**config.mk**
```make
export PLATFORM = asap7
export DESIGN_NAME = rate_enable_gen
export DESIGN_NICKNAME = d
export VERILOG_FILES = /design/src/rtl/rate_enable_pkg.sv /design/src/rtl/rate_enable_gen_nco.sv /design/src/rtl/rate_enable_gen.sv
export SDC_FILE = /design/constraint.sdc
export NUM_CORES = 1
export LEC_CHECK = 0
export BUFFER_PORTS_ARGS = -buffer_cell BUFx2_ASAP7_75t_R
export CORE_AREA = 2 2 27 27.2
export CORNER = BC
export CTS_CLUSTER_SIZE = 14
export DETAILED_ROUTE_END_ITERATION = 10
export DIE_AREA = 0 0 29 29.2
export PLACE_DENSITY_LB_ADDON = 0.1
export SYNTH_ARGS = -nofsm -noshare
export SYNTH_HDL_FRONTEND = slang
export SYNTH_HIERARCHICAL = 1
export SYNTH_MINIMUM_KEEP_SIZE = 0
export SYNTH_SLANG_ARGS = --single-unit
```
**constraint.sdc**
```tcl
# times in ps, capacitances in fF
create_clock -name local_clk -period 520 [get_ports local_clk]
set_input_delay 52 -clock local_clk [delete_from_list [all_inputs] [get_ports local_clk]]
set_output_delay 52 -clock local_clk [all_outputs]
set_load 5 [all_outputs]
```
**src/rtl/rate_enable_pkg.sv**
```systemverilog
// Shared definitions for the rate enable generator: defaults, FSM encodings and
// phase increments for a 24-bit accumulator clocked at 80 GHz (inc = f / 80e9 * 2^24).
package rate_enable_pkg;

   localparam int NUM_CH_DEF   = 4;
   localparam int ACC_W_DEF    = 24;
   localparam int RST_HOLD_DEF = 3;

   typedef enum logic {IDLE = 1'b0, PENDING = 1'b1} sw_state_e;
   typedef enum logic {HOLD = 1'b0, RUN = 1'b1}     seq_state_e;

   localparam logic [23:0] INC_SB_1M      = 24'h0000D2;
   localparam logic [23:0] INC_GEN2_9G697 = 24'h1F07E5;
   localparam logic [23:0] INC_10G        = 24'h200000;
   localparam logic [23:0] INC_GEN3_19G394 = 24'h3E0FCA;
   localparam logic [23:0] INC_20G        = 24'h400000;
   localparam logic [23:0] INC_GEN4_40G   = 24'h800000;

endpackage

```
**src/rtl/rate_enable_gen_nco.sv**
```systemverilog
// One-channel phase accumulator: the carry out of acc + inc becomes a one-cycle tick.
// Latency: tick registered one edge after overflow; no backpressure.
module nco_accumulator
   import rate_enable_pkg::*;
#(
   parameter int ACC_W = ACC_W_DEF
) (
   input  logic             local_clk,
   input  logic             rst,
   input  logic             en,
   input  logic             clr,
   input  logic [ACC_W-1:0] inc,
   output logic             tick
);

   logic [ACC_W-1:0] acc;
   logic [ACC_W:0]   sum;

   assign sum = {1'b0, acc} + {1'b0, inc};

   always_ff @(posedge local_clk or negedge rst) begin
      if (!rst) begin
         acc  <= '0;
         tick <= 1'b0;
      end else if (clr || !en) begin
         acc  <= '0;
         tick <= 1'b0;
      end else begin
         acc  <= sum[ACC_W-1:0];
         tick <= sum[ACC_W];
      end
   end

endmodule

```
**src/rtl/rate_enable_gen.sv**
```systemverilog
// NCO rate strobes per channel, glitch-free lane-rate switch and a tick-counted downstream reset.
// Latency: ticks one edge after overflow; switches commit on the edge after the target's tick.
module rate_enable_gen
   import rate_enable_pkg::*;
#(
   parameter int NUM_CH   = NUM_CH_DEF,
   parameter int ACC_W    = ACC_W_DEF,
   parameter int RST_HOLD = RST_HOLD_DEF
) (
   input  logic                       local_clk,
   input  logic                       rst,
   input  logic [NUM_CH-1:0]          ch_en,
   input  logic [NUM_CH*ACC_W-1:0]    inc,
   input  logic                       inc_load,
   input  logic [$clog2(NUM_CH)-1:0]  gen_sel,
   output logic [NUM_CH-1:0]          tick,
   output logic                       lane_tick,
   output logic [$clog2(NUM_CH)-1:0]  gen_active,
   output logic                       switch_busy,
   output logic                       sys_rst_n
);

   localparam int SEL_W = $clog2(NUM_CH);
   localparam int CNT_W = (RST_HOLD < 1) ? 1 : $clog2(RST_HOLD + 1);
   localparam logic [CNT_W-1:0] HOLD_CNT = CNT_W'(RST_HOLD);

   logic [ACC_W-1:0] inc_reg [NUM_CH];

   always_ff @(posedge local_clk or negedge rst) begin
      if (!rst) begin
         for (int i = 0; i < NUM_CH; i++) inc_reg[i] <= '0;
      end else if (inc_load) begin
         for (int i = 0; i < NUM_CH; i++) inc_reg[i] <= inc[i*ACC_W +: ACC_W];
      end
   end

   for (genvar g = 0; g < NUM_CH; g++) begin : g_ch
      nco_accumulator #(.ACC_W(ACC_W)) u_nco (
         .local_clk (local_clk),
         .rst       (rst),
         .en        (ch_en[g]),
         .clr       (inc_load),
         .inc       (inc_reg[g]),
         .tick      (tick[g])
      );
   end

   // Lane-rate switch: the new selection only takes effect right after one of its own ticks
   sw_state_e        sw_state, sw_next;
   logic [SEL_W-1:0] target, target_next, gen_active_next;

   always_ff @(posedge local_clk or negedge rst) begin
      if (!rst) begin
         sw_state   <= IDLE;
         target     <= '0;
         gen_active <= '0;
      end else begin
         sw_state   <= sw_next;
         target     <= target_next;
         gen_active <= gen_active_next;
      end
   end

   always_comb begin
      sw_next         = sw_state;
      target_next     = target;
      gen_active_next = gen_active;
      case (sw_state)
         IDLE: begin
            if (gen_sel != gen_active) begin
               sw_next     = PENDING;
               target_next = gen_sel;
            end
         end
         PENDING: begin
            if (tick[target]) begin
               sw_next         = IDLE;
               gen_active_next = target;
            end else if (gen_sel == gen_active) begin
               sw_next = IDLE;
            end else begin
               target_next = gen_sel;
            end
         end
         default: sw_next = IDLE;
      endcase
   end

   always_comb begin
      lane_tick   = (sw_state == IDLE) ? tick[gen_active] : tick[target];
      switch_busy = (sw_state == PENDING);
   end

   // Downstream reset sequencer; deliberately blind to inc_load
   seq_state_e       seq_state, seq_next;
   logic [CNT_W-1:0] hold_cnt, hold_cnt_next;

   always_ff @(posedge local_clk or negedge rst) begin
      if (!rst) begin
         seq_state <= HOLD;
         hold_cnt  <= '0;
      end else begin
         seq_state <= seq_next;
         hold_cnt  <= hold_cnt_next;
      end
   end

   always_comb begin
      seq_next      = seq_state;
      hold_cnt_next = hold_cnt;
      if (seq_state == HOLD) begin
         if (tick[0] && (hold_cnt != HOLD_CNT)) hold_cnt_next = hold_cnt + CNT_W'(1);
         if (hold_cnt_next == HOLD_CNT) seq_next = RUN;
      end
   end

   always_comb begin
      sys_rst_n = (seq_state == RUN);
   end

endmodule

```
### After elaboration in Yosys (flattened, before gate mapping)

Index checks and enable logic that the tools add are counted.

| storage, ports and cells | value |
|---|---|
| register bits after elaboration | 204 |
| input port bits | 105 |
| output and inout bits | 9 |
| logic and storage cells | 68 |

| operators by class | value |
|---|---|
| add/subtract/negate cells | 5 |
| magnitude comparators | 2 |
| equal/unequal tests | 7 |
| muxes and demuxes | 25 |
| bitwise gates (word level) | 1 |
| reduce and logical (&&, ||, !) cells | 11 |

Operators with widths:

| kind | count |
|---|---|
| 24-bit by 24-bit adder with 25-bit output | 4 |
| 24-bit 2-to-1 mux | 4 |
| 1-bit 2-to-1 mux | 12 |
| 2-bit 2-to-1 mux | 5 |
| 2-bit != test (second input constant) | 4 |
| 2-bit by 3-bit < comparator with 1-bit output (second input constant) | 2 |
| 1-bit binary-select mux with 2-bit select | 2 |
| 1-bit logical NOT | 4 |
| 1-bit logical OR | 4 |
| 2-bit one-hot mux with 2 select lines | 1 |
| 3-bit AND reduction | 1 |
| 2-bit by 1-bit adder with 2-bit output (second input constant) | 1 |
| 2-bit == test | 1 |
| 2-bit == test (second input constant) | 1 |
| 2-bit != test | 1 |
| 1-bit one-hot mux with 2 select lines | 1 |
| 2-bit AND reduction | 1 |
| 1-bit logical AND | 1 |
| 1-bit NOT | 1 |

### Logic depth before layout (Yosys ltp)

Gate-level depths: netlist (run 1).

| logic depth | value |
|---|---|
| depth after elaboration | 7 |
| gate-level depth with buffers | 11 |
| gate-level depth less buffers | 11 |

### Cells and area by module

Netlist (run 1), hierarchy kept.

Modules (own cells, without submodules):

| module | times used | cells each | area each (µm²) | sequential area each (µm²) |
|---|---|---|---|---|
| nco_accumulator (g_ch[0].u_nco ...) | 3 | 286 | 37.354 | 9.477 |
| rate_enable_gen | 1 | 461 | 66.412 | 39.424 |
| nco_accumulator (g_ch[3].u_nco) | 1 | 291 | 37.514 | 9.477 |

### Worst setup path before layout (run 1)

No wires, ideal clock.

| timing | value |
|---|---|
| path kind | register to register |
| start | reg g_ch[3].u_nco.acc[0] |
| end | reg g_ch[3].u_nco.acc[14] |
| library setup time | 14.6 ps |
| arrival | 246.2 ps |
| data required time | 505.4 ps |
| slack | 259.2 ps |
| cell stages (with the launch flop) | 12 |
| buffers on the path | 0 |
| clock period less this slack | 260.8 ps |
| path through | DFFASRHQNx1 > INVx1 > AND2x2 > FAx1 > OR2x2 > MAJx2 > AO21x1 > AO21x2 > OA21x2 > OAI21x1 > XOR2x1 > AND2x2 |

| between the ends | value |
|---|---|
| longest elaborated chain between the ends | 2 |

Ends and longest elaborated chain:

| what | RTL line | text |
|---|---|---|
| from (decl) | rate_enable_gen_nco.sv:16 | `logic [ACC_W-1:0] acc;` |
| from (signal assigned) | rate_enable_gen_nco.sv:29 | `acc <= sum[ACC_W-1:0];` |
| 24-bit by 24-bit adder with 25-bit output | rate_enable_gen_nco.sv:19 | `assign sum = {1'b0, acc} + {1'b0, inc};` |
| 24-bit 2-to-1 mux | rate_enable_gen_nco.sv:25 | `end else if (clr \|\| !en) begin` |

No other way between the ends.
A chain may end at the register's enable or synchronous reset.

### Worst setup path in the final report (run 1)

| timing | value |
|---|---|
| start | reg target[0] |
| end | out lane_tick |

| between the ends | value |
|---|---|
| longest elaborated chain between the ends | 3 |

Ends and longest elaborated chain:

| what | RTL line | text |
|---|---|---|
| from (decl) | rate_enable_gen.sv:50 | `logic [SEL_W-1:0] target, target_next, gen_active_next;` |
| from (signal assigned) | rate_enable_gen.sv:59 | `target <= target_next;` |
| 1-bit binary-select mux with 2-bit select | rate_enable_gen.sv:90 | `lane_tick = (sw_state == IDLE) ? tick[gen_active] : tick[target];` |
| 1-bit 2-to-1 mux (implied by the code) | rate_enable_gen.sv:90 |  |
| 1-bit 2-to-1 mux | rate_enable_gen.sv:90 |  |
| to (decl) | rate_enable_gen.sv:17 | `output logic lane_tick,` |

No other way between the ends. The select of a mux whose other input is x is not followed.

==> results of run 1 <==
-- metal layers --
layer  GRT usage  wire [um]  vias up
M1             -          -     5775
M2         0.150       1940     8332
M3         0.129       2190      392
M4        0.0126        213       99
M5        0.0125        136        0
M6             0          0        0
M7             0          0        -
-- cell families after synthesis --
family                     share of synthesized area
and+or+nand+nor                                0.219
AOI/OAI and AO/OA                              0.203
buffers and inverters                         0.0606
DFF                                            0.358
xor gates and xnor gates                       0.107
adders and majority gates                     0.0512
other                                        0.00101
-- final cells by class --
cell class                 count  area [sq um]  share of cell area
tap                          184          5.37              0.0215
inverter                     244          10.8              0.0431
clock inverter                 1         0.102            0.000409
tie                          204          8.92              0.0358
clock buffer                  19          5.66              0.0227
sequential                   204          77.3               0.310
timing repair buffer         216          16.1              0.0644
multi-input combinational   1126           125               0.502
-- critical path, delay by kind of cell, from the launching register on --
kind                   cells  cell delay [ps]
flip-flops                 1               62
AO/OA/AOI/OAI              2               48
AND/OR/NAND/NOR            2               45
buffers and inverters      1               19
-- final timing paths --
check / start / endpoint / slack [ps] / depth (start not counted)
min: inc[36] / inc_reg[60] / 8 / 4
max: target[0] / lane_tick / 225 / 5
min in group asynchronous: rst / inc_reg[89] / 10 / 1
max reg2reg: g_ch[3].u_nco/acc[0] / g_ch[3].u_nco/acc[14] / 240 / 11
max in group asynchronous: rst / g_ch[2].u_nco/acc[3] / 371 / 2
min reg2reg: hold_cnt[1] / hold_cnt[1] / 40 / 1
-- per-stage QoR --
stage	utilization	setup slack (ps)	power, uW	area [sq um]
after global placement	0.382	247	1260	237
final	0.403	225	1810	250
after detailed placement	0.382	243	1260	237
after floorplan	-	259	1170	225
after global routing	0.403	216	1880	250
after CTS	0.403	221	1830	250
-- layout by cell type, fill, tap and decap left out, types with 5 or more instances in the layout --
master                   count
AND4x1_ASAP7_75t_R           9
AO221x1_ASAP7_75t_R          8
NAND2x1_ASAP7_75t_R         83
AO21x1_ASAP7_75t_R         173
AO21x2_ASAP7_75t_R          12
INVx1_ASAP7_75t_R          238
AO31x2_ASAP7_75t_R          19
TIEHIx1_ASAP7_75t_R        204
OA31x2_ASAP7_75t_R          10
MAJx2_ASAP7_75t_R           78
OA21x2_ASAP7_75t_R          35
NAND3x1_ASAP7_75t_R         12
BUFx2_ASAP7_75t_R          207
AO211x2_ASAP7_75t_R          7
AOI211x1_ASAP7_75t_R        12
BUFx16f_ASAP7_75t_R         16
AND2x4_ASAP7_75t_R           5
OA211x2_ASAP7_75t_R         21
OR3x1_ASAP7_75t_R           22
XNOR2x1_ASAP7_75t_R         15
OR2x2_ASAP7_75t_R           29
DFFASRHQNx1_ASAP7_75t_R    204
OAI21x1_ASAP7_75t_R         31
AND3x1_ASAP7_75t_R          34
XOR2x2_ASAP7_75t_R          19
NOR2x1_ASAP7_75t_R         143
AOI21x1_ASAP7_75t_R         39
INVx2_ASAP7_75t_R            6
AND2x2_ASAP7_75t_R         179
XNOR2x2_ASAP7_75t_R        105
-- power by group --
group	switching [uW]	leakage [uW]	internal, uW	total [uW]
registers	63.0	0.0225	510	573
clock network	230	0.00576	307	537
logic	350	0.112	345	696
total	643	0.140	1160	1810
-- what timing repair did --
item / in CTS / in global routing
hold buffers: 96 / 0
setup buffers: 0 / 0
endpoints found under the setup margin: 0 / 0
hold endpoints to repair: 96 / 0
==> key figures, run 1 <==
STA
  – Time the final worst path needs with I/O delays and setup: 295 ps
  – Final critical-path share of the clock period: 0.568
  – Slew @ Worst Pin: 225 ps
  – Highest clock rate: roughly 3400 MHz
  – Worst hold slack: around 8.0 ps
  – Final Hold Fails: 0
  – Setup TNS: 0 ps
  – RSZ-0062 raised after global routing: no
  – Largest clock skew in the final design: between 5 and 6 ps
  – Final-report max-slew violation count: 0
  – Finish-stage setup viols: 0
  – Worst-case headroom to the max-slew limit: 0.296

Die
  – Initial core utilization: 0.349
  – Area inside the core boundary: 620 sq um
  – Vertical die dimension: between 20 and 30 um
  – Die outline area: about 850 sq um
  – I/O pins: roughly 110
  – Die Span X: a little under 30 um
  – Std-Cell Rows: 92

Synth
  – Post-synthesis sequential element count: just over 200
  – Mapped cell area: 216 sq um
  – Synthesized instance count: 1,610
  – Cell taking the most area after synthesis: DFFASRHQNx1_ASAP7_75t_R
  – Most used DFF post-synth: DFFASRHQNx1_ASAP7_75t_R
  – Area share of the leading cell type in the synthesized netlist: 0.358
  – Warning count from the yosys run: 36
  – Cell with the most instances after synthesis: INVx1_ASAP7_75t_R
  – Top cells by area in the synthesized netlist: DFFASRHQNx1_ASAP7_75t_R (36%), XNOR2x2_ASAP7_75t_R (7.8%), AND2x2_ASAP7_75t_R (7.2%)
  – Sequential share of the synthesized area: 0.358
  – Most numerous cell types in the synthesized netlist: INVx1_ASAP7_75t_R (238), DFFASRHQNx1_ASAP7_75t_R (204), AND2x2_ASAP7_75t_R (179)
  – Post-synthesis average cell area: ~0.13 sq um
  – Number of distinct standard cells referenced by the synthesized netlist: roughly 40
  – Async set or reset register ratio after synthesis: 1.00

Hold path
  – Class of the worst hold path: primary input to register

CTS
  – Skew-Pair Late Insertion Delay: ~66 ps
  – Cts bufs inserted: 18
  – Cts repair resizes: 0
  – Root buffer cell: BUFx8_ASAP7_75t_R
  – Longest Clk Path Bufs: 3
  – Clock-pin slew reported for the worst setup and hold paths after clock tree synthesis: approximately 10 ps
  – H-Tree Depth: 1
  – CTS sink cnt: between 200 and 250
  – TritonCTS clock tree: built

Setup path
  – Crit-path slowest cell: DFFASRHQNx1_ASAP7_75t_R
  – Category of the worst setup path launch point: register
  – Data arrival at the endpoint of the critical path: around 240 ps
  – Required time of the worst setup path: 468 ps
  – Ordered list of cells on the worst path: NAND2x1, OA211x2, NOR3x1, AO21x1, BUFx2
  – Critical path start-end classification: register to output port
  – Maximum fanout along the worst path: 8
  – Max stage delay on crit path: a little over 60 ps
  – Critical Path End Type: output port

Routing
  – Post-DR wirelength/cell: 2.04 um
  – Count of antenna-violating nets left after detailed routing: 0
  – Total DRC errors in the routed layout: 0
  – Iteration-0 DRC Markers: 210
  – Total Wirelength: 4480 um
  – Average vias per placed instance: 6.64
  – Router iterations before antenna repair: 4
  – Total via count in the routed design: 14,600

Final layout
  – Ratio of cells with drive above 1 in the final layout: 0.379
  – Fillcell total: between 3,000 and 4,000
  – Synthesis-to-layout area growth: 15.5%
  – Non-filler cells in the finished layout: approximately 2,200
  – Nets: between 2,000 and 2,500
  – Number of antenna repair diodes: 0

Global route
  – All-Layer GR Usage: 0.0627
  – Largest net degree at the start of global routing: 85
  – Overflow left after global routing: 0
  – Wire length of the first global-routing pass: between 7000 and 8000 um
  – Number of global-route vias before repair: approximately 14,000

Power
  – Lkg Pwr: about 0.14 uW
  – Ratio of total power to cell area: a little over 7000 nW/um^2
  – Maximum ir drop on the vdd rail: 2140 uV

Placed design
  – Placed insts: ~2,100
  – Half-perimeter wire length after placement: 3380 um
  – Routability congestion estimate: ~0.56
  – Port Buf Inserts: between 100 and 150

Run status
  – Run status: complete, no violations

Job
  – Maxcap violations: 0
Power figures use the tool's default switching activity.
==> inputs of run 2 (changes only) <==
Clock period 520 ps to 280 ps, I/O delays scaled along.
==> run 2 against run 1 <==
Against the previous run: cell area increased by 6.4%; sequential share of layout area decreased by 1.9 points; clock skew increased by 2.0 ps; count of clock-buffer cells in the layout unchanged; final cell count increased by 9.8%; hold slack got worse by 4.9 ps; non-clock buffer count increased by 215; first-iteration DRC count increased by 36%; sequential power increased by 85%; combinational power increased by 100%; critical path type is now register to register; global-route usage increased by 0.25 points.
==> key figures, run 2 (same netlist as run 1, synthesis figures left out) <==
Global route
  – Overflow left after global routing: 0 (unchanged)
  – Largest net degree at the start of global routing: 61 (-28%)
  – All-Layer GR Usage: 0.0652 (+0.00255)
  – Wire length of the first global-routing pass: 7380 um (+3.7%)
  – Number of global-route vias before repair: 14,800 (+5.8%)

Routing
  – Total DRC errors in the routed layout: 0 (unchanged)
  – Post-route M2 wirelength: 1940 um (+0.31%)
  – Total via count in the routed design: 15,400 (+5.8%)
  – WL M3: 2350 um (+7.2%)
  – Post-DR wirelength/cell: 1.93 um (-5.5%)
  – Iteration-0 DRC Markers: 286 (+36%)
  – Average vias per placed instance: 6.40 (-3.6%)
  – Count of antenna-violating nets left after detailed routing: 0 (unchanged)
  – M4 layer wire length in the routed design: 221 um (+3.8%)
  – Router iterations before antenna repair: 3 (-1)
  – Total Wirelength: 4650 um (+3.8%)

Job
  – Maxcap violations: 0 (unchanged)

CTS
  – Root buffer cell: BUFx8_ASAP7_75t_R
  – Longest Clk Path Bufs: 3 (unchanged)
  – TritonCTS clock tree: built
  – Cts bufs inserted: 18 (unchanged)
  – Skew-Pair Late Insertion Delay: 68 ps (+2 ps)
  – CTS sink cnt: 204 (unchanged)
  – Clock-pin slew reported for the worst setup and hold paths after clock tree synthesis: 11 ps (about the same)
  – H-Tree Depth: 1 (unchanged)

Hold path
  – Class of the worst hold path: primary input to register

Die
  – Initial core utilization: 0.349 (unchanged)
  – Die outline area: 847 sq um (unchanged)
  – Area inside the core boundary: 620 sq um (unchanged)
  – I/O pins: 114 (unchanged)
  – Std-Cell Rows: 92 (unchanged)
  – Die Span X: 29 um (unchanged)
  – Vertical die dimension: 29.2 um (unchanged)

Setup path
  – Required time of the worst setup path: 329 ps (-139 ps)
  – Category of the worst setup path launch point: register
  – Crit-path slowest cell: DFFASRHQNx1_ASAP7_75t_R
  – Data arrival at the endpoint of the critical path: 322 ps (+79 ps)
  – Ordered list of cells on the worst path: INVx2, AND2x4, FAx1, OR2x2, MAJx2, AO21x1, AO21x2, OA21x2, OAI21x1, XOR2x1, AND2x2
  – Max stage delay on crit path: 46 ps (-15 ps)
  – Critical Path End Type: register
  – Maximum fanout along the worst path: 5 (-3)
  – Critical path start-end classification: register to register

STA
  – Slew @ Worst Pin: 195 ps (-30.3 ps)
  – Finish-stage setup viols: 0 (unchanged)
  – Final critical-path share of the clock period: 0.974
  – Highest clock rate: roughly 3700 MHz
  – Setup TNS: 0 ps (unchanged)
  – RSZ-0062 raised after global routing: yes
  – Largest clock skew in the final design: 7.49 ps (+1.99 ps)
  – Time the final worst path needs with I/O delays and setup: around 270 ps
  – Final Hold Fails: 0 (unchanged)
  – Worst-case headroom to the max-slew limit: 0.390 (+0.0947)
  – Final-report max-slew violation count: 0 (unchanged)

Placed design
  – Half-perimeter wire length after placement: 3430 um (+1.5%)
  – Routability congestion estimate: 0.554 (-1.6%)
  – Cell Area, Placed: 237 sq um (+0.27%)
  – Port Buf Inserts: 113 (unchanged)

Run status
  – Run status: complete, no violations

Final layout
  – Most common library cell in the layout ignoring fill and taps: BUFx2_ASAP7_75t_R
  – Number of antenna repair diodes: 0 (unchanged)
  – Nets: 2,338 (+10%)
  – Ratio of cells with drive above 1 in the final layout: 0.440 (+0.0603)
  – Fillcell total: 3,238 (+2.6%)
  – Synthesis-to-layout area growth: 23.0%
  – Layout Cell Area excl Fill: 266 sq um (+6.4%)
  – Commonest non-fill, non-tap cells in the layout: BUFx2_ASAP7_75t_R (413), INVx1_ASAP7_75t_R (237), DFFASRHQNx1_ASAP7_75t_R (204), TIEHIx1_ASAP7_75t_R (204), AND2x2_ASAP7_75t_R (178)
  – Register area: 77.3 sq um (unchanged)
  – Total area of multi-input combinational cells: 125 sq um (about the same)

Power
  – Maximum ir drop on the vdd rail: 4420 uV (+110%)
  – Lkg Pwr: 0.150 uW (+7.1%)
  – Ratio of total power to cell area: 13,000 nW/um^2 (+80%)
run 2: cell types whose count changed in the layout (fill, tap and decap cells not counted), sizes merged:
cell and delta:
BUF +215
run 2: report_power, final:
part	switching (uW)	total [uW]	internal, uW
logic	683	1400	716
clock network	428	999	571
registers	111	1060	947
total	1220	3460	2230
run 2: timing repair:
action	4_1_cts	5_1_grt
setup endpoints to repair	0	4
hold buffers	302	0
setup buffers	0	3
gates resized for setup	0	2
endpoints found under the hold margin	134	0
run 2: per-layer routing:
| layer | share of wire | up-vias | GRT usage |
|---|---|---|---|
| M6 | 0 | 0 | 0 |
| M3 | 0.51 | 414 | 0.139 |
| M7 | 0 | - | 0 |
| M4 | 0.048 | 120 | 0.0135 |
| M2 | 0.42 | 8706 | 0.151 |
| M1 | - | 6204 | - |
| M5 | 0.029 | 2 | 0.0121 |
run 2: cell type report:
type	instances	area share
flip-flops and latches	204	0.291
tie cells	204	0.0336
clock inverters	1	0.000384
clock buffers	19	0.0213
well taps	184	0.0202
inverters	244	0.0406
multi-input cells	1126	0.472
repair buffers	431	0.121
run 2: path summary, 6_finish.rpt:
kind | start | end | slack, ps | depth (start not counted)
hold / removal | ch_en[3] | g_ch[3].u_nco/acc[19] | 3 | 4
setup reg to reg | inc_reg[0] | g_ch[3].u_nco/acc[14] | 7 | 11
setup / recovery | inc_reg[0] | g_ch[3].u_nco/acc[14] | 7 | 11
min in group asynchronous | rst | g_ch[3].u_nco/acc[7] | 14 | 4
hold reg to reg | hold_cnt[1] | hold_cnt[1] | 40 | 1
max in group asynchronous | rst | inc_reg[81] | 214 | 4
run 2: critical path: cells and delay by family, from the launching register on:
family	cells	cell delay [ps]
fa+ha+maj	2	38
compound gates	4	81
buf+inv	1	12
xor+xnor	1	20
simple gates	3	55
flops	1	46
run 2: through the flow:
stage	total power, uW	hold slack (ps)	util	instances	setup slack [ps]
after floorplan	2180	11.1	-	1809	19.2
after global placement	2350	39.5	0.383	2088	9.11
after detailed placement	2350	40.2	0.383	2088	7.19
after CTS	3480	0.531	0.428	2410	2.14
after global routing	3590	0.529	0.429	2413	-2.35
final	3460	3.10	0.429	2413	7.37
==> inputs of run 3 (changes only) <==
Settings changed: CORE_AREA 2 2 27 27.2 to 2 2 29 29.2, DIE_AREA 0 0 29 29.2 to 0 0 31 31.2.
==> run 3 against run 2 <==
Against the previous run: final cell count is 2.9% higher; non-clock buffer count increased by 3; hold slack better by 2.3 ps; flip-flop and latch count is the same; core utilization down 6.1 points; combinational power hardly changed; critical path type unchanged; critical endpoint unchanged; largest power group unchanged.
==> key figures, run 3 (same netlist as run 1, synthesis figures left out) <==
Routing
  – Post-DR wirelength/cell: 1.97 um (+2.5%)
  – Total DRC errors in the routed layout: 0 (unchanged)
  – M4 layer wire length in the routed design: 214 um (-3.2%)
  – Total via count in the routed design: 15,500 (+0.33%)
  – WL M3: 2420 um (+3.1%)
  – Iteration-0 DRC Markers: 296 (+3.5%)
  – Count of antenna-violating nets left after detailed routing: 0 (unchanged)
  – Average vias per placed instance: 6.24 (-2.5%)
  – Post-route M2 wirelength: 2120 um (+9.3%)
  – Total Wirelength: 4900 um (+5.5%)
  – Router iterations before antenna repair: 4 (+1)

STA
  – RSZ-0062 raised after global routing: yes
  – Worst-case headroom to the max-slew limit: 0.579 (+0.189)
  – Final critical-path share of the clock period: 0.972 (-0.00195)
  – Time the final worst path needs with I/O delays and setup: 272 ps (-0.547 ps)
  – Finish-stage setup viols: 0 (unchanged)
  – Final-report max-slew violation count: 0 (unchanged)
  – Slew @ Worst Pin: 135 ps (-60.3 ps)
  – Largest clock skew in the final design: 5.99 ps (-1.50 ps)
  – Final Hold Fails: 0 (unchanged)
  – Highest clock rate: 3680 MHz (+0.20%)
  – Smallest setup slack after layout: 7.92 ps (+0.547 ps)

Power
  – Maximum ir drop on the vdd rail: 8850 uV (+100%)
  – Ratio of total power to cell area: 13,000 nW/um^2 (-0.31%)
  – Lkg Pwr: 0.150 uW (about the same)
  – Overall Power: 3470 uW (+0.48%)

CTS
  – Clock-pin slew reported for the worst setup and hold paths after clock tree synthesis: 10 ps (about the same)
  – Longest Clk Path Bufs: 3 (unchanged)
  – Skew-Pair Late Insertion Delay: 67 ps (about the same)
  – Cts repair resizes: 0 (unchanged)
  – Root buffer cell: BUFx8_ASAP7_75t_R
  – H-Tree Depth: 1 (unchanged)
  – Cts bufs inserted: 18 (unchanged)
  – CTS sink cnt: 204 (unchanged)
  – TritonCTS clock tree: built

Setup path
  – Data arrival at the endpoint of the critical path: 323 ps (about the same)
  – Critical register-to-register path startpoint: inc_reg[0]
  – Launching instance or port of the critical path: inc_reg[0]
  – Maximum fanout along the worst path: 5 (unchanged)
  – Worst Reg2Reg Path Length in Cells: 11 (unchanged)
  – Max stage delay on crit path: 43 ps (-4 ps)
  – Required time of the worst setup path: 331 ps (+2 ps)
  – Category of the worst setup path launch point: register
  – Critical Path End Type: register
  – Crit path top cell by count: AND2x2_ASAP7_75t_R
  – Crit-path slowest cell: DFFASRHQNx1_ASAP7_75t_R
  – Critical path start-end classification: register to register
  – Ordered list of cells on the worst path: INVx1, AND2x2, FAx1, OR2x2, MAJx2, AO21x1, AO21x2, OA21x2, OAI21x1, XOR2x1, AND2x2

Final layout
  – Nets: 2,341 (+0.13%)
  – Number of antenna repair diodes: 0 (unchanged)
  – Commonest non-fill, non-tap cells in the layout: BUFx2_ASAP7_75t_R (411), INVx1_ASAP7_75t_R (238), DFFASRHQNx1_ASAP7_75t_R (204), TIEHIx1_ASAP7_75t_R (204), AND2x2_ASAP7_75t_R (179)
  – Layout Cell Area excl Fill: 268 sq um (+0.80%)
  – Most common library cell in the layout ignoring fill and taps: BUFx2_ASAP7_75t_R
  – Synthesis-to-layout area growth: 24.0%
  – Ratio of cells with drive above 1 in the final layout: 0.440 (about the same)
  – Fillcell total: 3,821 (+18%)
  – Final core occ: 0.368 (-0.0606)

Job
  – Maxcap violations: 0 (unchanged)

Placed design
  – Port Buf Inserts: 113 (unchanged)
  – Routability congestion estimate: 0.548 (-1.1%)
  – Half-perimeter wire length after placement: 3680 um (+7.1%)
  – Cell Area, Placed: 240 sq um (+0.95%)
  – Worst slack after detailed placement: 5.43 ps (-1.76 ps)

Global route
  – Global routing's busiest layer: M2
  – Global-route M4 utilization: 0.0113 (-0.00216)
  – All-Layer GR Usage: 0.0599 (-0.00530)
  – Largest net degree at the start of global routing: 50 (-18%)
  – Global Route M3 Usage: 0.127 (-0.0121)
  – Wire length of the first global-routing pass: 7660 um (+3.8%)
  – M2 demand-to-capacity share in global routing: 0.141 (-0.00999)
  – Number of global-route vias before repair: 14,800 (+0.54%)
  – Overflow left after global routing: 0 (unchanged)

Die
  – Initial core utilization: 0.297 (-0.0517)
  – Die Span X: 31 um (+6.9%)
  – Std-Cell Rows: 100 (+8.7%)
  – Area inside the core boundary: 728 sq um (+17%)
  – Vertical die dimension: 31.2 um (+6.8%)
  – Die outline area: 967 sq um (+14%)
  – I/O pins: 114 (unchanged)

Run status
  – Run status: complete, no violations

Hold path
  – Origin of the worst min-delay path: ch_en[1]
  – Count of cells along the worst hold path: 4 (unchanged)
  – Class of the worst hold path: primary input to register
-- run 3: cell types whose count changed in the layout (fill, tap and decap cells not counted) --
cell	before	now
BUFx3_ASAP7_75t_R	10	16
BUFx2_ASAP7_75t_R	413	411
AND2x2_ASAP7_75t_R	178	179
AND2x4_ASAP7_75t_R	6	5
BUFx6f_ASAP7_75t_R	6	5
INVx1_ASAP7_75t_R	237	238
INVx2_ASAP7_75t_R	7	6
-- run 3: cell type report --
class                   instances  area [sq um]  share of cell area
repair buffers                434          32.3               0.121
well taps                     251          7.32              0.0273
inverters                     244          10.8              0.0402
tie cells                     204          8.92              0.0333
flip-flops and latches        204          77.3               0.289
clock buffers                  19          5.66              0.0211
multi-input cells            1126           125               0.468
clock inverters                 1         0.102            0.000381
-- run 3: stage by stage --
stage	setup TNS (ps)	std cells	hold WS [ps]
after floorplan	0	1809	11.1
after global placement	0	2159	39.7
after detailed placement	0	2159	40.2
after CTS	0	2480	0.0543
after global routing	-0.596	2483	2.14
final	0	2483	5.44
-- run 3: what timing repair did --
action | in CTS | in global routing
pin swaps | 2 | 4
endpoints found under the hold margin | 145 | 0
hold buffers | 300 | 0
endpoints found under the setup margin | 1 | 3
setup buffers | 1 | 3
-- run 3: worst paths after layout --
| check | end | slack (ps) |
|---|---|---|
| max | g_ch[3].u_nco/acc[14] | 8 |
| min | g_ch[1].u_nco/acc[19] | 5 |
| max reg2reg | g_ch[3].u_nco/acc[14] | 8 |
| min reg2reg | hold_cnt[1] | 41 |
| max in group asynchronous | inc_reg[77] | 190 |
| min in group asynchronous | inc_reg[80] | 9 |
-- run 3: critical path: cells and delay by family, from the launching register on --
family,cells,cell delay (ps)
flip-flops,1,43
AND/OR/NAND/NOR,3,57
XOR/XNOR,1,20
buffers and inverters,1,13
AO/OA/AOI/OAI,4,82
adder cells (fa/ha/maj),2,39
-- run 3: report_power, final --
part	leakage (uW)	internal, uW	switching (uW)
clock	0.00576	571	439
sequential	0.0225	947	112
combinational	0.122	718	685
-- run 3: layer usage --
metal  vias to the layer above  part of all wire
M1                        6210                 -
M6                           0                 0
M5                           0             0.030
M7                           -                 0
M3                         424              0.49
M2                        8763              0.43
M4                         100             0.044
